===== config.mk =====
export PLATFORM = ihp-sg13g2
export DESIGN_NAME = vram_blit_arbiter_flat
export DESIGN_NICKNAME = d
export VERILOG_FILES = /design/src/rtl/vram_pkg.sv /design/src/rtl/vram_blit_arbiter_if.sv /design/src/rtl/vram_port_mux.sv /design/src/rtl/vram_blit_arbiter.sv /design/src/flat_wrapper.sv
export SDC_FILE = /design/constraint.sdc
export NUM_CORES = 1
export LEC_CHECK = 0
export ABC_AREA = 1
export BUFFER_PORTS_ARGS = -buffer_cell sg13g2_buf_2
export CELL_PAD_IN_SITES_DETAIL_PLACEMENT = 1
export CELL_PAD_IN_SITES_GLOBAL_PLACEMENT = 1
export CORE_MARGIN = 20
export CORE_UTILIZATION = 35
export DETAILED_ROUTE_END_ITERATION = 8
export MAX_ROUTING_LAYER = Metal4
export PLACE_DENSITY = 0.71
export SLEW_MARGIN = 20
export SYNTH_ARGS = -nofsm -noshare
export SYNTH_HDL_FRONTEND = slang
export SYNTH_SLANG_ARGS = --single-unit

===== constraint.sdc =====
create_clock -name vgaClk -period 1.8 [get_ports vgaClk]
set_input_delay 0.18 -clock vgaClk [delete_from_list [all_inputs] [get_ports vgaClk]]
set_output_delay 0.18 -clock vgaClk [all_outputs]
set_load 0.05 [all_outputs]

===== src/rtl/vram_pkg.sv =====
// Shared constants, opcodes and engine state encoding for the text-VRAM blit arbiter.
package vram_pkg;
    localparam int COLS   = 80;
    localparam int ROWS   = 30;
    localparam int CELLS  = COLS * ROWS;
    localparam int ADDR_W = 12;
    localparam int DATA_W = 8;

    localparam logic [DATA_W-1:0] BLANK_CHAR = 8'h20;
    localparam logic [ADDR_W-1:0] LAST_CELL  = ADDR_W'(CELLS - 1);
    localparam logic [4:0]        ROWS5      = 5'(ROWS);
    localparam logic [5:0]        ROWS6      = 6'(ROWS);

    localparam logic [1:0] OP_SCROLL = 2'd0;
    localparam logic [1:0] OP_CLEAR  = 2'd1;
    localparam logic [1:0] OP_FILL   = 2'd2;
    localparam logic [1:0] OP_NOP    = 2'd3;

    typedef enum logic [2:0] {
        S_IDLE, S_ARMED, S_PRIME, S_COPY, S_DRAIN, S_FILL, S_DONE
    } state_t;

    // First cell of a row; the product is truncated to the address width.
    function automatic logic [ADDR_W-1:0] row_base(input logic [5:0] r);
        return ADDR_W'(r) * ADDR_W'(COLS);
    endfunction
endpackage


===== src/rtl/vram_blit_arbiter_if.sv =====
// Command, CPU-write, display-read and text-RAM signals of the blit arbiter.
interface vram_blit_arbiter_if;
    import vram_pkg::*;

    // cmd_valid/cmd_ready and cpu_w_valid/cpu_w_ready: a transfer happens on a rising
    // edge where both are high; a requester holds valid and its payload until then.
    logic              blanking_start;
    logic              cmd_valid;
    logic              cmd_ready;
    logic [1:0]        cmd_op;
    logic [4:0]        cmd_row;
    logic [4:0]        cmd_count;
    logic [DATA_W-1:0] cmd_char;
    logic              busy;
    logic              done;
    logic              cpu_w_valid;
    logic [ADDR_W-1:0] cpu_w_addr;
    logic [DATA_W-1:0] cpu_w_data;
    logic              cpu_w_ready;
    logic              disp_r_en;
    logic [ADDR_W-1:0] disp_r_addr;
    logic              ram_r_en;
    logic [ADDR_W-1:0] ram_r_addr;
    logic [DATA_W-1:0] ram_dout;
    logic              ram_w_en;
    logic [ADDR_W-1:0] ram_w_addr;
    logic [DATA_W-1:0] ram_w_data;
    state_t            state_dbg;

    modport slave (
        input  blanking_start, cmd_valid, cmd_op, cmd_row, cmd_count, cmd_char,
               cpu_w_valid, cpu_w_addr, cpu_w_data, disp_r_en, disp_r_addr, ram_dout,
        output cmd_ready, busy, done, cpu_w_ready, ram_r_en, ram_r_addr,
               ram_w_en, ram_w_addr, ram_w_data, state_dbg
    );

    modport master (
        output blanking_start, cmd_valid, cmd_op, cmd_row, cmd_count, cmd_char,
               cpu_w_valid, cpu_w_addr, cpu_w_data, disp_r_en, disp_r_addr, ram_dout,
        input  cmd_ready, busy, done, cpu_w_ready, ram_r_en, ram_r_addr,
               ram_w_en, ram_w_addr, ram_w_data, state_dbg
    );
endinterface


===== src/rtl/vram_port_mux.sv =====
// Combinational ownership mux for the text-RAM read and write ports.
module vram_port_mux
    import vram_pkg::*;
(
    input  logic              rst,
    input  state_t            state,
    input  logic              eng_r_en,
    input  logic [ADDR_W-1:0] eng_r_addr,
    input  logic              eng_w_en,
    input  logic [ADDR_W-1:0] eng_w_addr,
    input  logic [DATA_W-1:0] eng_w_data,
    input  logic              disp_r_en,
    input  logic [ADDR_W-1:0] disp_r_addr,
    input  logic              cpu_w_valid,
    input  logic [ADDR_W-1:0] cpu_w_addr,
    input  logic [DATA_W-1:0] cpu_w_data,
    output logic              cpu_w_ready,
    output logic              ram_r_en,
    output logic [ADDR_W-1:0] ram_r_addr,
    output logic              ram_w_en,
    output logic [ADDR_W-1:0] ram_w_addr,
    output logic [DATA_W-1:0] ram_w_data
);
    logic eng_owns_rd;
    logic eng_owns_wr;

    assign eng_owns_rd = (state == S_PRIME) || (state == S_COPY);
    assign eng_owns_wr = (state == S_COPY) || (state == S_DRAIN) || (state == S_FILL);

    always_comb begin
        cpu_w_ready = 1'b0;
        ram_r_en    = 1'b0;
        ram_r_addr  = '0;
        ram_w_en    = 1'b0;
        ram_w_addr  = '0;
        ram_w_data  = '0;
        if (!rst) begin
            if (eng_owns_rd) begin
                ram_r_en   = eng_r_en;
                ram_r_addr = eng_r_addr;
            end else if (disp_r_en && (disp_r_addr <= LAST_CELL)) begin
                ram_r_en   = 1'b1;
                ram_r_addr = disp_r_addr;
            end
            // Out-of-screen CPU writes are acknowledged but never reach the RAM.
            if (eng_owns_wr) begin
                ram_w_en   = eng_w_en;
                ram_w_addr = eng_w_addr;
                ram_w_data = eng_w_data;
            end else begin
                cpu_w_ready = cpu_w_valid;
                if (cpu_w_valid && (cpu_w_addr <= LAST_CELL)) begin
                    ram_w_en   = 1'b1;
                    ram_w_addr = cpu_w_addr;
                    ram_w_data = cpu_w_data;
                end
            end
        end
    end
endmodule


===== src/rtl/vram_blit_arbiter.sv =====
// Command-driven scroll/clear/fill engine for the 80x30 text VRAM, sharing the RAM
// ports with the display read path and already-synchronised CPU writes.
module vram_blit_arbiter
    import vram_pkg::*;
(
    input  logic               vgaClk,
    input  logic               rst,
    vram_blit_arbiter_if.slave bus
);
    state_t            state, state_n;
    logic [1:0]        op_q, op_n;
    logic [4:0]        row_q, row_n;
    logic [4:0]        cnt_q, cnt_n;
    logic [5:0]        sum_q, sum_n;
    logic [DATA_W-1:0] fill_q, fill_n;
    logic [ADDR_W-1:0] src_q, src_n;
    logic [ADDR_W-1:0] dst_q, dst_n;
    logic [ADDR_W-1:0] lim_q, lim_n;
    logic [5:0]        sum_in;
    logic [5:0]        end_row;
    logic              eng_r_en, eng_w_en;
    logic [ADDR_W-1:0] eng_r_addr, eng_w_addr;
    logic [DATA_W-1:0] eng_w_data;

    assign sum_in  = {1'b0, bus.cmd_row} + {1'b0, bus.cmd_count};
    assign end_row = (sum_in >= ROWS6) ? ROWS6 : sum_in;

    always_ff @(posedge vgaClk) begin
        if (rst) begin
            state  <= S_IDLE;
            op_q   <= '0;
            row_q  <= '0;
            cnt_q  <= '0;
            sum_q  <= '0;
            fill_q <= '0;
            src_q  <= '0;
            dst_q  <= '0;
            lim_q  <= '0;
        end else begin
            state  <= state_n;
            op_q   <= op_n;
            row_q  <= row_n;
            cnt_q  <= cnt_n;
            sum_q  <= sum_n;
            fill_q <= fill_n;
            src_q  <= src_n;
            dst_q  <= dst_n;
            lim_q  <= lim_n;
        end
    end

    always_comb begin
        state_n    = state;
        op_n       = op_q;
        row_n      = row_q;
        cnt_n      = cnt_q;
        sum_n      = sum_q;
        fill_n     = fill_q;
        src_n      = src_q;
        dst_n      = dst_q;
        lim_n      = lim_q;
        eng_r_en   = 1'b0;
        eng_r_addr = src_q;
        eng_w_en   = 1'b0;
        eng_w_addr = dst_q;
        eng_w_data = fill_q;
        unique case (state)
            S_IDLE: begin
                if (bus.cmd_valid) begin
                    op_n   = bus.cmd_op;
                    row_n  = bus.cmd_row;
                    cnt_n  = bus.cmd_count;
                    sum_n  = sum_in;
                    fill_n = (bus.cmd_op == OP_CLEAR) ? BLANK_CHAR : bus.cmd_char;
                    dst_n  = row_base({1'b0, bus.cmd_row});
                    src_n  = row_base(sum_in);
                    // A scroll always refills through the last cell of the screen.
                    lim_n  = (bus.cmd_op == OP_SCROLL) ? LAST_CELL
                                                       : row_base(end_row) - ADDR_W'(1);
                    state_n = S_ARMED;
                end
            end
            S_ARMED: begin
                if (bus.blanking_start) begin
                    if ((op_q == OP_NOP) || (cnt_q == 5'd0) || (row_q >= ROWS5))
                        state_n = S_DONE;
                    else if ((op_q == OP_SCROLL) && (sum_q < ROWS6))
                        state_n = S_PRIME;
                    else
                        state_n = S_FILL;
                end
            end
            S_PRIME: begin
                eng_r_en = 1'b1;
                src_n    = src_q + ADDR_W'(1);
                state_n  = S_COPY;
            end
            S_COPY: begin
                // Write the word read last cycle while issuing the next read.
                eng_w_en   = 1'b1;
                eng_w_data = bus.ram_dout;
                dst_n      = dst_q + ADDR_W'(1);
                eng_r_en   = 1'b1;
                src_n      = src_q + ADDR_W'(1);
                if (src_q == LAST_CELL)
                    state_n = S_DRAIN;
            end
            S_DRAIN: begin
                eng_w_en   = 1'b1;
                eng_w_data = bus.ram_dout;
                dst_n      = dst_q + ADDR_W'(1);
                state_n    = S_FILL;
            end
            S_FILL: begin
                eng_w_en = 1'b1;
                dst_n    = dst_q + ADDR_W'(1);
                if (dst_q == lim_q)
                    state_n = S_DONE;
            end
            S_DONE: begin
                state_n = S_IDLE;
            end
            default: begin
                state_n = S_IDLE;
            end
        endcase
    end

    assign bus.cmd_ready = (state == S_IDLE);
    assign bus.busy      = !rst && (state != S_IDLE);
    assign bus.done      = !rst && (state == S_DONE);
    assign bus.state_dbg = state;

    vram_port_mux u_port_mux (
        .rst         (rst),
        .state       (state),
        .eng_r_en    (eng_r_en),
        .eng_r_addr  (eng_r_addr),
        .eng_w_en    (eng_w_en),
        .eng_w_addr  (eng_w_addr),
        .eng_w_data  (eng_w_data),
        .disp_r_en   (bus.disp_r_en),
        .disp_r_addr (bus.disp_r_addr),
        .cpu_w_valid (bus.cpu_w_valid),
        .cpu_w_addr  (bus.cpu_w_addr),
        .cpu_w_data  (bus.cpu_w_data),
        .cpu_w_ready (bus.cpu_w_ready),
        .ram_r_en    (bus.ram_r_en),
        .ram_r_addr  (bus.ram_r_addr),
        .ram_w_en    (bus.ram_w_en),
        .ram_w_addr  (bus.ram_w_addr),
        .ram_w_data  (bus.ram_w_data)
    );
endmodule

===== src/flat_wrapper.sv =====
// flat-port wrapper written by rule: the top's interface ports become plain ports
module vram_blit_arbiter_flat import vram_pkg::*;
  (vgaClk, rst, bus_blanking_start, bus_cmd_valid, bus_cmd_op, bus_cmd_row, bus_cmd_count, bus_cmd_char, bus_cpu_w_valid, bus_cpu_w_addr, bus_cpu_w_data, bus_disp_r_en, bus_disp_r_addr, bus_ram_dout, bus_cmd_ready, bus_busy, bus_done, bus_cpu_w_ready, bus_ram_r_en, bus_ram_r_addr, bus_ram_w_en, bus_ram_w_addr, bus_ram_w_data, bus_state_dbg);
  vram_blit_arbiter_if bus_i ();
  input  logic vgaClk;
  input  logic rst;
  input wire logic [$bits(bus_i.blanking_start)-1:0] bus_blanking_start;
  input wire logic [$bits(bus_i.cmd_valid)-1:0] bus_cmd_valid;
  input wire logic [$bits(bus_i.cmd_op)-1:0] bus_cmd_op;
  input wire logic [$bits(bus_i.cmd_row)-1:0] bus_cmd_row;
  input wire logic [$bits(bus_i.cmd_count)-1:0] bus_cmd_count;
  input wire logic [$bits(bus_i.cmd_char)-1:0] bus_cmd_char;
  input wire logic [$bits(bus_i.cpu_w_valid)-1:0] bus_cpu_w_valid;
  input wire logic [$bits(bus_i.cpu_w_addr)-1:0] bus_cpu_w_addr;
  input wire logic [$bits(bus_i.cpu_w_data)-1:0] bus_cpu_w_data;
  input wire logic [$bits(bus_i.disp_r_en)-1:0] bus_disp_r_en;
  input wire logic [$bits(bus_i.disp_r_addr)-1:0] bus_disp_r_addr;
  input wire logic [$bits(bus_i.ram_dout)-1:0] bus_ram_dout;
  output wire logic [$bits(bus_i.cmd_ready)-1:0] bus_cmd_ready;
  output wire logic [$bits(bus_i.busy)-1:0] bus_busy;
  output wire logic [$bits(bus_i.done)-1:0] bus_done;
  output wire logic [$bits(bus_i.cpu_w_ready)-1:0] bus_cpu_w_ready;
  output wire logic [$bits(bus_i.ram_r_en)-1:0] bus_ram_r_en;
  output wire logic [$bits(bus_i.ram_r_addr)-1:0] bus_ram_r_addr;
  output wire logic [$bits(bus_i.ram_w_en)-1:0] bus_ram_w_en;
  output wire logic [$bits(bus_i.ram_w_addr)-1:0] bus_ram_w_addr;
  output wire logic [$bits(bus_i.ram_w_data)-1:0] bus_ram_w_data;
  output wire logic [$bits(bus_i.state_dbg)-1:0] bus_state_dbg;
  assign bus_i.blanking_start = bus_blanking_start;
  assign bus_i.cmd_valid = bus_cmd_valid;
  assign bus_i.cmd_op = bus_cmd_op;
  assign bus_i.cmd_row = bus_cmd_row;
  assign bus_i.cmd_count = bus_cmd_count;
  assign bus_i.cmd_char = bus_cmd_char;
  assign bus_i.cpu_w_valid = bus_cpu_w_valid;
  assign bus_i.cpu_w_addr = bus_cpu_w_addr;
  assign bus_i.cpu_w_data = bus_cpu_w_data;
  assign bus_i.disp_r_en = bus_disp_r_en;
  assign bus_i.disp_r_addr = bus_disp_r_addr;
  assign bus_i.ram_dout = bus_ram_dout;
  assign bus_cmd_ready = bus_i.cmd_ready;
  assign bus_busy = bus_i.busy;
  assign bus_done = bus_i.done;
  assign bus_cpu_w_ready = bus_i.cpu_w_ready;
  assign bus_ram_r_en = bus_i.ram_r_en;
  assign bus_ram_r_addr = bus_i.ram_r_addr;
  assign bus_ram_w_en = bus_i.ram_w_en;
  assign bus_ram_w_addr = bus_i.ram_w_addr;
  assign bus_ram_w_data = bus_i.ram_w_data;
  assign bus_state_dbg = bus_i.state_dbg;
  vram_blit_arbiter u_core (.vgaClk(vgaClk), .rst(rst), .bus(bus_i));
endmodule

===== ihp-sg13g2_excerpts/config.mk =====
# Some lines of ihp-sg13g2/config.mk
# The design's config.mk overrides what is set with ?=.
export DONT_USE_CELLS += \
sg13g2_lgcp_1 \
sg13g2_sighold \
sg13g2_slgcp_1 \
sg13g2_dfrbp_2
export CORE_MARGIN ?= 17.5
export PLACE_DENSITY ?= 0.65
export MIN_ROUTING_LAYER    ?= Metal2
export MAX_ROUTING_LAYER    ?= Metal5

===== ihp-sg13g2_excerpts/tech.lef =====
# Some lines of ihp-sg13g2/lef/sg13g2_tech.lef
LAYER Metal2
  TYPE ROUTING ;
  DIRECTION VERTICAL ;
  PITCH 0.48 ;
  WIDTH 0.20 ;
END Metal2
LAYER Metal3
  TYPE ROUTING ;
  DIRECTION HORIZONTAL ;
  PITCH 0.42 ;
  WIDTH 0.20 ;
END Metal3
LAYER Metal4
  TYPE ROUTING ;
  DIRECTION VERTICAL ;
  PITCH 0.48 ;
  WIDTH 0.20 ;
END Metal4
LAYER Metal5
  TYPE ROUTING ;
  DIRECTION HORIZONTAL ;
  PITCH 0.42 ;
  WIDTH 0.20 ;
END Metal5
# Some lines of ihp-sg13g2/lef/sg13g2_stdcell.lef
SITE CoreSite
  CLASS CORE ;
  SIZE 0.48 BY 3.78 ;
END CoreSite

===== ihp-sg13g2_excerpts/setRC.tcl =====
# Some lines of ihp-sg13g2/setRC.tcl
# Resistance in kohm and capacitance in pF, per um of wire. Final timing uses extracted values instead.
set_layer_rc -layer Metal2 -resistance 2.53519E-03 -capacitance 1.69121E-04
set_layer_rc -layer Metal3 -resistance 1.54329E-03 -capacitance 1.82832E-04
set_layer_rc -layer Metal4 -resistance 6.31424E-04 -capacitance 1.66454E-04
set_layer_rc -layer Metal5 -resistance 6.84051E-04 -capacitance 8.57431E-05
set_wire_rc -signal -resistance 2.07259E-03 -capacitance 1.73072E-04
set_wire_rc -clock -resistance 2.48603E-03 -capacitance 1.44812E-04

===== ihp-sg13g2_excerpts/cells.lib =====
/* Excerpt of the cell library that the flow read, with its values unchanged. Cells: for some kinds
   of gate, the type with the most instances after synthesis (run 1). It also covers part of the
   worst setup path after synthesis (run 1). Delay tables are given for some arcs of that path, cut
   to the rows and columns near its slews and loads. Other cells, attributes and tables are omitted.
   */
/* ihp-sg13g2/lib/sg13g2_stdcell_typ_1p20V_25C.lib */
library (sg13g2_stdcell_typ_1p20V_25C) {
  delay_model : table_lookup;
  capacitive_load_unit (1,pf);
  leakage_power_unit : "1pW";
  time_unit : "1ns";
  voltage_unit : "1V";
  input_threshold_pct_fall : 50;
  input_threshold_pct_rise : 50;
  nom_temperature : 25;
  nom_voltage : 1.2;
  output_threshold_pct_fall : 50;
  output_threshold_pct_rise : 50;
  slew_lower_threshold_pct_fall : 20;
  slew_lower_threshold_pct_rise : 20;
  slew_upper_threshold_pct_fall : 80;
  slew_upper_threshold_pct_rise : 80;
  operating_conditions (sg13g2_stdcell_typ_1p20V_25C) {
    process : 1;
    temperature : 25;
    voltage : 1.2;
  }
  lu_table_template (TIMING_DELAY_7x7ds1) {
    variable_1 : input_net_transition;
    variable_2 : total_output_net_capacitance;
  }
  cell (sg13g2_a21oi_1) {
    area : 9.072;
    cell_leakage_power : 114.477;
    pin (Y) {
      direction : "output";
      function : "!((A1*A2)+B1)";
      timing () {
        related_pin : "A1";
        timing_sense : negative_unate;
        timing_type : combinational;
        cell_fall (TIMING_DELAY_7x7ds1) {
          index_1 ("0.0186, 0.0966, 0.174");
          index_2 ("0.001, 0.0234");
          values ( \
            "0.0394872, 0.134277", \
            "0.0686326, 0.176287", \
            "0.0868663, 0.213236" \
          );
        }
      }
    }
    pin (A1) {
      direction : "input";
      capacitance : 0.00301392;
      rise_capacitance : 0.00298592;
      fall_capacitance : 0.00304192;
    }
    pin (A2) {
      direction : "input";
      capacitance : 0.00304949;
      rise_capacitance : 0.00309582;
      fall_capacitance : 0.00300316;
    }
    pin (B1) {
      direction : "input";
      capacitance : 0.00287829;
      rise_capacitance : 0.0029488;
      fall_capacitance : 0.00280779;
    }
  }
  cell (sg13g2_and2_1) {
    area : 9.072;
    pin (X) {
      direction : "output";
      function : "(A*B)";
      timing () {
        related_pin : "A";
        timing_sense : positive_unate;
        timing_type : combinational;
        cell_rise (TIMING_DELAY_7x7ds1) {
          index_1 ("0.0186, 0.0966");
          index_2 ("0.001, 0.0234");
          values ( \
            "0.0662975, 0.135082", \
            "0.0984872, 0.168245" \
          );
        }
      }
    }
    pin (A) {
      direction : "input";
      capacitance : 0.00254256;
      rise_capacitance : 0.00254437;
      fall_capacitance : 0.00254074;
    }
    pin (B) {
      direction : "input";
      capacitance : 0.00253612;
      rise_capacitance : 0.0025895;
      fall_capacitance : 0.00248274;
    }
  }
  cell (sg13g2_buf_4) {
    area : 14.5152;
    pin (X) {
      direction : "output";
      function : "A";
      timing () {
        related_pin : "A";
        timing_sense : positive_unate;
        timing_type : combinational;
        cell_fall (TIMING_DELAY_7x7ds1) {
          index_1 ("0.0186, 0.0966");
          index_2 ("0.001, 0.0936");
          values ( \
            "0.0624446, 0.126646", \
            "0.0998451, 0.165055" \
          );
        }
      }
    }
    pin (A) {
      direction : "input";
      capacitance : 0.00370215;
      rise_capacitance : 0.0038592;
      fall_capacitance : 0.00354511;
    }
  }
  cell (sg13g2_dfrbpq_1) {
    area : 48.9888;
    pin (Q) {
      direction : "output";
      function : "IQ";
      timing () {
        related_pin : "CLK";
        timing_sense : non_unate;
        timing_type : rising_edge;
        cell_rise (TIMING_DELAY_7x7ds1) {
          index_1 ("0.0186, 0.0966, 0.174");
          index_2 ("0.0648, 0.108");
          values ( \
            "0.336742, 0.456284", \
            "0.374646, 0.494267", \
            "0.400172, 0.519756" \
          );
        }
      }
    }
    pin (CLK) {
      direction : "input";
      capacitance : 0.00276968;
      rise_capacitance : 0.00296935;
      fall_capacitance : 0.00253673;
    }
    pin (D) {
      direction : "input";
      capacitance : 0.00141962;
      rise_capacitance : 0.00140953;
      fall_capacitance : 0.00142972;
    }
    pin (RESET_B) {
      direction : "input";
      capacitance : 0.00508666;
      rise_capacitance : 0.00509659;
      fall_capacitance : 0.00507838;
    }
    ff (IQ,IQN) {
      clear : "RESET_B'";
      clocked_on : "CLK";
      next_state : "D";
    }
  }
  cell (sg13g2_inv_1) {
    area : 5.4432;
    cell_leakage_power : 63.0032;
    pin (Y) {
      direction : "output";
      function : "!(A)";
      timing () {
        related_pin : "A";
        timing_sense : negative_unate;
        timing_type : combinational;
        cell_rise (TIMING_DELAY_7x7ds1) {
          index_1 ("0.0186, 0.0966");
          index_2 ("0.001, 0.0234, 0.039");
          values ( \
            "0.0205647, 0.0848969, 0.128137", \
            "0.0398334, 0.127379, 0.172342" \
          );
        }
      }
    }
    pin (A) {
      direction : "input";
      capacitance : 0.00286745;
      rise_capacitance : 0.0029192;
      fall_capacitance : 0.00281571;
    }
  }
  cell (sg13g2_nand2_1) {
    area : 7.2576;
    cell_leakage_power : 81.2456;
    pin (Y) {
      direction : "output";
      function : "!(A*B)";
      timing () {
        related_pin : "A";
        timing_sense : negative_unate;
        timing_type : combinational;
        cell_rise (TIMING_DELAY_7x7ds1) {
          index_1 ("0.0186, 0.0966");
          index_2 ("0.001, 0.0234");
          values ( \
            "0.022718, 0.0868603", \
            "0.0437056, 0.129513" \
          );
        }
      }
    }
    pin (A) {
      direction : "input";
      capacitance : 0.00288593;
      rise_capacitance : 0.00292764;
      fall_capacitance : 0.00284422;
    }
    pin (B) {
      direction : "input";
      capacitance : 0.00297812;
      rise_capacitance : 0.00309603;
      fall_capacitance : 0.0028602;
    }
  }
  cell (sg13g2_nor2_1) {
    area : 7.2576;
    cell_leakage_power : 82.9235;
    pin (Y) {
      direction : "output";
      function : "!(A+B)";
    }
    pin (A) {
      direction : "input";
      capacitance : 0.00304068;
      rise_capacitance : 0.00301218;
      fall_capacitance : 0.00306918;
    }
    pin (B) {
      direction : "input";
      capacitance : 0.00291906;
      rise_capacitance : 0.00299277;
      fall_capacitance : 0.00284534;
    }
  }
  cell (sg13g2_nor2_2) {
    area : 10.8864;
    pin (Y) {
      direction : "output";
      function : "!(A+B)";
      timing () {
        related_pin : "B";
        timing_sense : negative_unate;
        timing_type : combinational;
        cell_rise (TIMING_DELAY_7x7ds1) {
          index_1 ("0.0186, 0.0966, 0.174");
          index_2 ("0.001, 0.0234, 0.039");
          values ( \
            "0.0310609, 0.0993172, 0.144975", \
            "0.0515849, 0.133242, 0.179925", \
            "0.062146, 0.161613, 0.212425" \
          );
        }
      }
    }
    pin (A) {
      direction : "input";
      capacitance : 0.00580332;
      rise_capacitance : 0.0057576;
      fall_capacitance : 0.00584904;
    }
    pin (B) {
      direction : "input";
      capacitance : 0.00560432;
      rise_capacitance : 0.00575112;
      fall_capacitance : 0.00545751;
    }
  }
}

# Cells and area after synthesis (run 1), for the excerpt's cell types
# synth_cells_by_type
lib_cell,n,area_um2
nand2_1,85,616.9
a21oi_1,82,743.9
inv_1,81,440.9
nor2_1,76,551.6
dfrbpq_1,60,2939.3
nor2_2,8,87.1
and2_1,3,27.2
buf_4,2,29.0
other types (22),257,2600.8
all cells,654,8036.7

# Slew, load and delay along the worst setup path after synthesis (run 1)
# Ideal clock, no wire load.
# synth_launch
path_kind,reg-to-output
launch_clk_at_ns,0.0000
# synth_arcs
lib_cell,arc,edges,input_transition_ns,fanout,load_cap_pF,arc_delay_ns
dfrbpq_1,CLK->Q,rise->rise,0.0000,6,0.0652,0.3289
nor2_1,A->Y,rise->fall,0.2707,1,0.0036,0.0919
buf_4,A->X,fall->fall,0.0641,9,0.0292,0.1040
nand2_1,A->Y,fall->rise,0.0382,2,0.0055,0.0420
and2_1,A->X,rise->rise,0.0674,1,0.0027,0.0916
buf_2,A->X,rise->rise,0.0267,9,0.0281,0.1015
inv_1,A->Y,rise->fall,0.0678,9,0.0287,0.1134
nor2_2,B->Y,fall->rise,0.0986,5,0.0150,0.1033
inv_1,A->Y,rise->fall,0.0900,4,0.0102,0.0691
nor2_1,B->Y,fall->rise,0.0500,1,0.0029,0.0565
nand2_1,A->Y,rise->fall,0.0491,2,0.0059,0.0610
inv_1,A->Y,fall->rise,0.0505,2,0.0053,0.0427
buf_2,A->X,rise->rise,0.0359,10,0.0307,0.1100
a21oi_1,A1->Y,rise->fall,0.0731,1,0.0028,0.0684
nor2_1,B->Y,fall->rise,0.0469,1,0.0500,0.3341
# synth_capture
arrival_ns,1.7182
required_time_ns,1.6200
setup_slack_ns,-0.0982

==> run summary, run 1 <==
status: finished, violations left
failing checks: fanout limit
Fin Setup TNS: 0 ns
maximum root-to-sink buffer count: 2
Core Area: 0.0223 mm²
most numerous cell in the Yosys netlist: nand2_1
fillers: 1,702
Yosys cell types: 30
LEAKAGE: 0.690 µW
cell taking the most area after synthesis: dfrbpq_1
Cell Int Power: 4480 µW
FF+latch count, synth: 60
FF+latch area: 0.00295 mm²
Clk pwr share: 0.273
wirelength, routed: 22,300 µm
Max transition margin: 0.889
ys flop type: dfrbpq_1
Clock Skew: 0.00131 ns
Slew @ Worst Pin: 0.279 ns
Hold Vio Cnt, Final: 0
Ant. Diodes: 0
clk slew on worst S/H paths: 0.03 ns
Critical Path AT: 1.51 ns
number of core rows: 39
Worst Setup End Kind: output port
clk sinks: 60
f_max: 590 MHz
Chip Height: 192 µm
commonest cells in the netlist: nand2_1 (85), a21oi_1 (82), inv_1 (81)
DRC: 0
Port Buffer Count: 106
pin count of the biggest net entering global routing: 17
first-pass iteration count of the detailed router: 4
Via Count: 4,903
Nets: 932
YS warnings: 1
CP Launch Type: flop
Boundary Pins: 107
number of global-route vias before repair: 5,251
CP max FO: 8
Net Sw Power: 2280 µW
Initial Util: 0.361
Yosys top cell area share: 0.366
top post-synthesis cells by area: dfrbpq_1 (37%), a21oi_1 (9.3%), nand2_1 (7.7%), nor2_1 (6.9%), o21ai_1 (5.6%)
# H-tree levels: 4
Total Die Area: 0.0367 mm²
grt total ovfl: 0
Worst Hold Class: in2reg
CTS Buf Count: 17
VDD IR max: 12,500 µV
# Taps: 0
number of DRC markers in iteration 0: 235
Area Growth Syn to Fin: 33.4%
Final min period: 1.69 ns
wire per inst: 25.7 µm
Placer Congestion: 0.621
initial antenna violation count: 0
Skew-Pair Late Insertion Delay: 0.29 ns
routed vias/inst: 5.65
Net Sw Frac: 0.337
gr usage total: 0.114
proportion of layout cells with a drive suffix above 1: 0.250
DP Worst Slack: -0.0218 ns
Root Buffer: buf_8
detailed placer's ending HPWL: 18,000 µm
crit share post-route: 0.942
Comb pwr share: 0.349
Die Wd: 192 µm
power density over cell area: 631 mW/mm²
Netlist Area Pre-Place: 0.00804 mm²
Seq/Total Area, Yosys: 0.366
final setup violation count: 0
max-slew violations: 0
Cells after Synth: 654
critical path class: reg2out
Power, Total: 6760 µW
PnR worst setup slack: 0.105 ns
Syn Area/Cell: 12.3 µm²
hold slack final: 0.0681 ns
first-pass GRT wire length: 34,800 µm
CTS tree: done
Antenna Nets Post-Route: 0
Worst Path Required: 1.62 ns
area of the multi-input gates: 0.00446 mm²
Max Cap Viol: 0
sequential share of power: 0.378
max-fanout violation count: 1
final timing paths:
path,from,endpoint,slack (ns),cells past startpoint
max,u_core.bus.state_dbg[1]$_SDFFE_PP0P_,bus_ram_w_addr[6],0.11,14
min,bus_cmd_char[2],u_core.fill_q[2]$_SDFFE_PP0P_,0.07,3
max reg2reg,u_core.eng_r_addr[0]$_SDFFE_PP0P_,u_core.eng_r_addr[11]$_SDFFE_PP0P_,0.15,20
min reg2reg,u_core.cnt_q[3]$_SDFFE_PP0P_,u_core.cnt_q[3]$_SDFFE_PP0P_,0.30,2
kinds of logic (layout without fill, tap and decap cells):
logic type	after synthesis	count (layout)	share of synthesized area
DFF	60	60	0.366
xor gates and xnor gates	20	20	0.0361
AOI/OAI and AO/OA	172	172	0.207
and+or+nand+nor	282	282	0.291
other	1	60	0.000903
buffers and inverters	119	274	0.0984
area by class of cell:
class | instances | area share
multi-input cells | 474 | 0.416
flip-flops and latches | 60 | 0.275
repair buffers | 168 | 0.151
clock buffers | 17 | 0.0699
inverters | 85 | 0.0450
tie cells | 60 | 0.0406
clock inverters | 4 | 0.00203
worst max-delay path: stages, from the launching register on:
cell and delay (ns):
dfrbpq_2 0.21, inv_1 0.06, nor2_2 0.05, nand2_2 0.04, and2_2 0.12, inv_2 0.04
nor2_2 0.06, inv_2 0.05, nor2_2 0.06, nand2_2 0.08, inv_4 0.06, buf_4 0.11
a22oi_1 0.07, nor2_2 0.10, buf_8 0.11
layer usage:
metal	vias to the layer above	global-route usage	routed length (µm)
Metal3	54	0.127	9390
Metal2	2273	0.209	12600
Metal1	2576	-	-
Metal5	-	-	0
Metal4	0	0.000860	351
power by group through the flow:
| stage | clock (µW) | sequential, µW | combinational [µW] |
|---|---|---|---|
| 3_5_place_dp | 0 | 2570 | 2210 |
| 6_report | 1850 | 2560 | 2360 |
| 3_3_place_gp | 0 | 2560 | 2150 |
| 5_1_grt | 1930 | 2590 | 2630 |
| 2_1_floorplan | 0 | 2510 | 1520 |
| 4_1_cts | 1870 | 2560 | 2290 |
registers in the layout, summed over array words and instances, names as in the netlist:
name                  flops
u_core.eng_r_addr        12
u_core.bus.state_dbg      3
u_core.cnt_q              5
u_core.op_q               2
u_core.lim_q              9
u_core.fill_q             8
u_core.dst_q             12
u_core.sum_q              5
u_core.row_q              4
layout by cell type, fill, tap and decap left out, drive strengths merged, types with 6 or more instances in the layout:
cell	instances
a21oi	83
dfrbpq	60
nand2b	20
nor2	84
a221oi	6
inv	89
xor2	14
nor2b	7
nand3	39
xnor2	6
nand2	103
a22oi	28
nor3	12
buf	185
tiehi	60
o21ai	50
through the flow:
stage               utilization  cells  cell area [µm²]
floorplan                     -    713             8560
global placement          0.432    841             9620
detailed placement        0.432    841             9620
CTS                       0.472    863            10500
global route              0.481    868            10700
finish                    0.481    868            10700
timing repair:
action	in CTS	in global routing
pin swaps	1	5
hold buffers	0	0
setup endpoints to repair	22	31
setup buffers	1	5
hold endpoints to repair	0	0
resized for setup	26	34
(Power assumes the default switching activity.)
==> inputs of run 2 (changes only) <==
--- a/config.mk
+++ b/config.mk
@@ -9,11 +9,12 @@
 export BUFFER_PORTS_ARGS = -buffer_cell sg13g2_buf_2
 export CELL_PAD_IN_SITES_DETAIL_PLACEMENT = 1
 export CELL_PAD_IN_SITES_GLOBAL_PLACEMENT = 1
-export CORE_MARGIN = 20
+export CORE_MARGIN = 25
 export CORE_UTILIZATION = 35
 export DETAILED_ROUTE_END_ITERATION = 8
 export MAX_ROUTING_LAYER = Metal4
 export PLACE_DENSITY = 0.71
+export RECOVER_POWER = 25
 export SLEW_MARGIN = 20
 export SYNTH_ARGS = -nofsm -noshare
 export SYNTH_HDL_FRONTEND = slang
==> run 2 against run 1 <==
Against the previous run:
- the run still ends with fanout limit unresolved
- hold slack got worse by 0.0069 ns
- power rose by 0.26%
- routed wire length rose by 1.1%
- first-iteration DRC count fell by 8.1%
- core utilization barely moved
- final area fell by 0.27%
- largest cell class unchanged
==> run summary, run 2 (synthesis gave the netlist of run 1 again) <==
clk slew on worst S/H paths: 0.03 ns
# Taps: 0
initial antenna violation count: 0
Worst Path Required: 1.62 ns
f_max: 598 MHz
Fin Setup TNS: 0 ns
power density over cell area: 634 mW/mm²
wire per inst: 26.0 µm
DRC: 0
Nets: 933
Clk pwr share: 0.275
Worst Setup End Kind: output port
grt total ovfl: 0
Comb pwr share: 0.348
wirelength, routed: 22,600 µm
Boundary Pins: 107
Total Die Area: 0.0406 mm²
Slew @ Worst Pin: 0.287 ns
proportion of layout cells with a drive suffix above 1: 0.231
Max transition margin: 0.885
# H-tree levels: 4
Ant. Diodes: 0
Power, Total: 6780 µW
Root Buffer: buf_8
sequential share of power: 0.376
worst r2r src: u_core.eng_r_addr[0]$_SDFFE_PP0P_
Hold Vio Cnt, Final: 0
Chip Height: 202 µm
number of core rows: 39
CTS Buf Count: 17
Port Buffer Count: 106
Metal2 WL: 12,400 µm
LEAKAGE: 0.685 µW
gr usage total: 0.104
max-slew violations: 0
first-pass GRT wire length: 34,600 µm
fillers: 1,697
final setup violation count: 0
maximum root-to-sink buffer count: 2
CTS tree: done
most common cell after layout, fill and taps aside: buf_2
CP Launch Type: flop
Final Util: 0.481
FF+latch area: 0.00295 mm²
Worst Hold Class: in2reg
Hold Buf Count CTS: 0
Critical Path AT: 1.49 ns
Net Sw Power: 2290 µW
routed vias/inst: 5.63
Initial Util: 0.362
critical path class: reg2out
worst hold start: bus_cmd_char[3]
CP max FO: 8
Die Wd: 202 µm
Skew-Pair Late Insertion Delay: 0.30 ns
Net Sw Frac: 0.338
max-fanout violation count: 1
WL Metal3: 9800 µm
Via Count: 4,896
Max Cap Viol: 0
detailed placer's ending HPWL: 18,600 µm
failing checks: fanout limit
number of global-route vias before repair: 5,222
hold slack final: 0.0613 ns
crit share post-route: 0.929
Final min period: 1.67 ns
Core Area: 0.0222 mm²
Antenna Nets Post-Route: 0
Cell Int Power: 4490 µW
status: finished, violations left
pin count of the biggest net entering global routing: 17
clk sinks: 60
Metal4 wire length: 388 µm
Crit. Startpoint: u_core.bus.state_dbg[1]$_SDFFE_PP0P_
Clock Skew: 0.00423 ns
VDD IR max: 9170 µV
area of the multi-input gates: 0.00445 mm²
Placer Congestion: 0.646
most frequent cells in the layout: buf_2 (94), inv_1 (82), nand2_1 (80)
first-pass iteration count of the detailed router: 4
Area Growth Syn to Fin: 33.0%
number of DRC markers in iteration 0: 216
==> run 2: cell count changes in the layout (fill, tap and decap cells not counted), sizes merged <==
cell / change
buf: +1
==> run 2: what timing repair did <==
item / 4_1_cts / 5_1_grt
hold endpoints to repair: 0 / 0
setup buffers: 1 / 3
setup endpoints to repair: 16 / 27
pin swaps: 1 / 2
gates resized for setup: 20 / 32
==> run 2: stage by stage <==
stage               cells  worst slack (ns)  instance area, µm²
global placement      844            0.0753                9640
finish                869             0.128               10700
global route          869           -0.0214               10700
detailed placement    844           -0.0330                9640
CTS                   866           0.00194               10500
floorplan             713            0.0281                8560
==> run 2: layout make-up <==
class                           count  share of cell area
Tie cell                           60              0.0407
Sequential cell                    60               0.276
Timing Repair Buffer              169               0.151
Clock buffer                       17              0.0701
Multi-Input combinational cell    474               0.416
Clock inverter                      4             0.00204
Inverter                           85              0.0448
==> run 2: layer usage <==
| metal | share of wire | vias to the layer above | track usage |
|---|---|---|---|
| Metal5 | 0 | - | - |
| Metal4 | 0.017 | 0 | 0 |
| Metal3 | 0.43 | 70 | 0.118 |
| Metal2 | 0.55 | 2238 | 0.190 |
| Metal1 | - | 2588 | - |
==> run 2: worst max-delay path: stages (launching register included) <==
cell and delay [ns]:
dfrbpq_2 0.20, inv_1 0.05, nor2_2 0.04, nand2_2 0.04
and2_2 0.12, inv_1 0.06, nor2_2 0.08, inv_2 0.05
nor2_2 0.05, nand2_2 0.08, inv_4 0.07, buf_8 0.09
a22oi_1 0.06, nor2_2 0.10, buf_8 0.11
==> run 2: power by group through the flow <==
stage | registers (µW) | clock network [µW] | logic, µW
5_1_grt | 2590 | 1960 | 2630
2_1_floorplan | 2510 | 0 | 1520
3_5_place_dp | 2560 | 0 | 2240
6_report | 2550 | 1870 | 2360
3_3_place_gp | 2550 | 0 | 2190
4_1_cts | 2550 | 1900 | 2310
==> run 2: path summary, 6_finish.rpt <==
check | end | slack, ns | depth (start not counted)
hold reg to reg | u_core.cnt_q[1]$_SDFFE_PP0P_ | 0.30 | 2
setup reg to reg | u_core.eng_r_addr[11]$_SDFFE_PP0P_ | 0.14 | 20
setup / recovery | bus_ram_w_addr[9] | 0.13 | 14
hold / removal | u_core.fill_q[3]$_SDFFE_PP0P_ | 0.06 | 3
==> inputs of run 3 (changes only) <==
--- a/config.mk
+++ b/config.mk
@@ -15,7 +15,8 @@
 export MAX_ROUTING_LAYER = Metal4
 export PLACE_DENSITY = 0.71
 export RECOVER_POWER = 25
-export SLEW_MARGIN = 20
+export SLEW_MARGIN = 30
 export SYNTH_ARGS = -nofsm -noshare
 export SYNTH_HDL_FRONTEND = slang
+export SYNTH_HIERARCHICAL = 1
 export SYNTH_SLANG_ARGS = --single-unit
==> run 3 against run 2 <==
Against the previous run:
- the run still ends with fanout limit unresolved
- hold slack better by 0.0033 ns
- register-to-register slack got worse by 0.02 ns
- sequential share of layout area is 0.092 points lower
- die area is 3.1% higher
- combinational power increased by 2%
==> run summary, run 3 <==
Boundary Pins: 107
initial antenna violation count: 0
max-slew violations: 0
CP Launch Type: flop
maximum root-to-sink buffer count: 2
Max transition margin: 0.887
CP max stage delay: 0.22 ns
CTS Buf Count: 17
# H-tree levels: 4
non-filler cells, final: 903
worst r2r src: u_core/eng_r_addr[0]$_SDFFE_PP0P_
Slew @ Worst Pin: 0.283 ns
Crit. Startpoint: u_core/eng_r_addr[0]$_SDFFE_PP0P_
worst hold start: bus_cmd_char[3]
Die Wd: 205 µm
Area Growth Syn to Fin: 28.1%
Metal2 WL: 12,400 µm
post-placement cell area: 0.00979 mm²
Total Die Area: 0.0419 mm²
Netlist Area Pre-Place: 0.00837 mm²
failing checks: fanout limit
Root Buffer: buf_8
Core Area: 0.0233 mm²
WL Metal3: 10,800 µm
Worst Path Required: 1.98 ns
first-pass iteration count of the detailed router: 4
proportion of layout cells with a drive suffix above 1: 0.195
Port Buffer Count: 106
number of DRC markers in iteration 0: 210
# Taps: 0
most numerous cell in the Yosys netlist: nand2_1
FF+latch area: 0.00294 mm²
routed vias/inst: 5.64
most common cell after layout, fill and taps aside: nand2_1
Placer Congestion: 0.758
Hold Vio Cnt, Final: 0
Worst Setup End Kind: flop
Skew-Pair Late Insertion Delay: 0.30 ns
Chip Height: 205 µm
number of core rows: 40
gr usage total: 0.102
Critical Path AT: 1.86 ns
FF+latch count, synth: 60
CTS tree: done
status: finished, violations left
Nets: 967
number of global-route vias before repair: 5,474
DR top layer: Metal4
LEAKAGE: 0.740 µW
max-fanout violation count: 1
crit share post-route: 0.935
area of the multi-input gates: 0.00462 mm²
power density over cell area: 639 mW/mm²
commonest cells in the netlist: nand2_1 (123), a21oi_1 (98), inv_1 (77)
CP max FO: 4
Syn Area/Cell: 12.2 µm²
Fin Setup TNS: 0 ns
Yosys top cell area share: 0.351
wirelength, routed: 23,400 µm
Seq/Total Area, Yosys: 0.351
Max Cap Viol: 0
cell taking the most area after synthesis: dfrbpq_1
Initial Util: 0.359
Ant. Diodes: 0
VDD IR max: 27,000 µV
DRC: 0
detailed placer's ending HPWL: 19,200 µm
Antenna Nets Post-Route: 0
pin count of the biggest net entering global routing: 17
first-pass GRT wire length: 36,100 µm
critical path class: reg2reg
fillers: 1,799
f_max: 594 MHz
final setup violation count: 0
Final min period: 1.68 ns
most frequent cells in the layout: nand2_1 (121), buf_2 (105), a21oi_1 (98)
clk slew on worst S/H paths: 0.03 ns
Power, Total: 6850 µW
top post-synthesis cells by area: dfrbpq_1 (35%), nand2_1 (11%), a21oi_1 (11%), nand3_1 (6.4%), o21ai_1 (5.5%)
Final Instance Area: 0.0107 mm²
slowest library cell on the worst path: dfrbpq_1
Worst Hold Class: in2reg
grt total ovfl: 0
YS warnings: 5
Via Count: 5,091
cells traversed along the worst timing path: nand2_2 -> inv_1 -> nand2_2 -> inv_1 -> nand2_1 -> nor2_2 -> inv_1 -> nor2_2 -> inv_1 -> nor2_2 -> inv_2 -> nor3_2 -> nand2_2 -> nor2_2 -> o21ai_1 -> a21oi_1 -> nor2b_1 -> nand2_1 -> nand2_2
placed cells: 866
clk sinks: 60
wire per inst: 25.9 µm
Clock Skew: 0.00524 ns
ys flop type: dfrbpq_1
Metal4 wire length: 196 µm
Yosys cell types: 32
Cells after Synth: 685
## run 3: where the power goes
part / switching [µW] / internal, µW / total, µW
Clock: 521 / 1330 / 1860
Combinational: 1580 / 829 / 2410
Sequential: 233 / 2350 / 2580
Total: 2330 / 4510 / 6850
## run 3: layout make-up
cell class	count	share of cell area
multi-input combinational	506	0.431
sequential	60	0.275
clock inverter	4	0.00203
timing repair buffer	172	0.136
clock buffer	17	0.0699
tie	60	0.0406
inverter	84	0.0454
## run 3: metrics by stage
step	util	hold WS [ns]	setup WS (ns)
2_1_floorplan	-	0.270	0.155
3_5_place_dp	0.420	0.293	0.0320
4_1_cts	0.454	0.0469	0.000448
5_1_grt	0.460	0.0483	-0.0185
3_3_place_gp	0.420	0.290	0.101
6_report	0.460	0.0646	0.117
## run 3: path summary, 6_finish.rpt
path	to	slack [ns]	cells past startpoint
max	u_core/eng_r_addr[11]$_SDFFE_PP0P_	0.12	19
min	u_core/fill_q[3]$_SDFFE_PP0P_	0.06	3
max reg2reg	u_core/eng_r_addr[11]$_SDFFE_PP0P_	0.12	19
min reg2reg	u_core/fill_q[3]$_SDFFE_PP0P_	0.30	2
## run 3: metal layers
layer,up-vias,global-route usage
Metal1,2673,-
Metal2,2369,0.176
Metal3,49,0.124
Metal4,0,0
Metal5,-,-
## run 3: kinds of logic after synthesis
| family | Yosys count | synth area share |
|---|---|---|
| buf+inv | 118 | 0.0974 |
| mux | 8 | 0.0173 |
| xor+xnor | 21 | 0.0364 |
| compound gates | 163 | 0.183 |
| other cells | 1 | 0.000867 |
| flops | 60 | 0.351 |
| simple gates | 314 | 0.314 |
## run 3: timing repair
action                                  4_1_cts  5_1_grt
gates resized for setup                       6       14
pin swaps                                     1        6
hold buffers                                  0        0
setup buffers                                 0       16
endpoints found under the setup margin       12       26
## run 3: worst max-delay path: cells and delay by family (launching register included)
kind / cells / cell delay, ns
compound gates: 2 / 0.15
flops: 1 / 0.22
buf+inv: 5 / 0.29
simple gates: 12 / 0.91
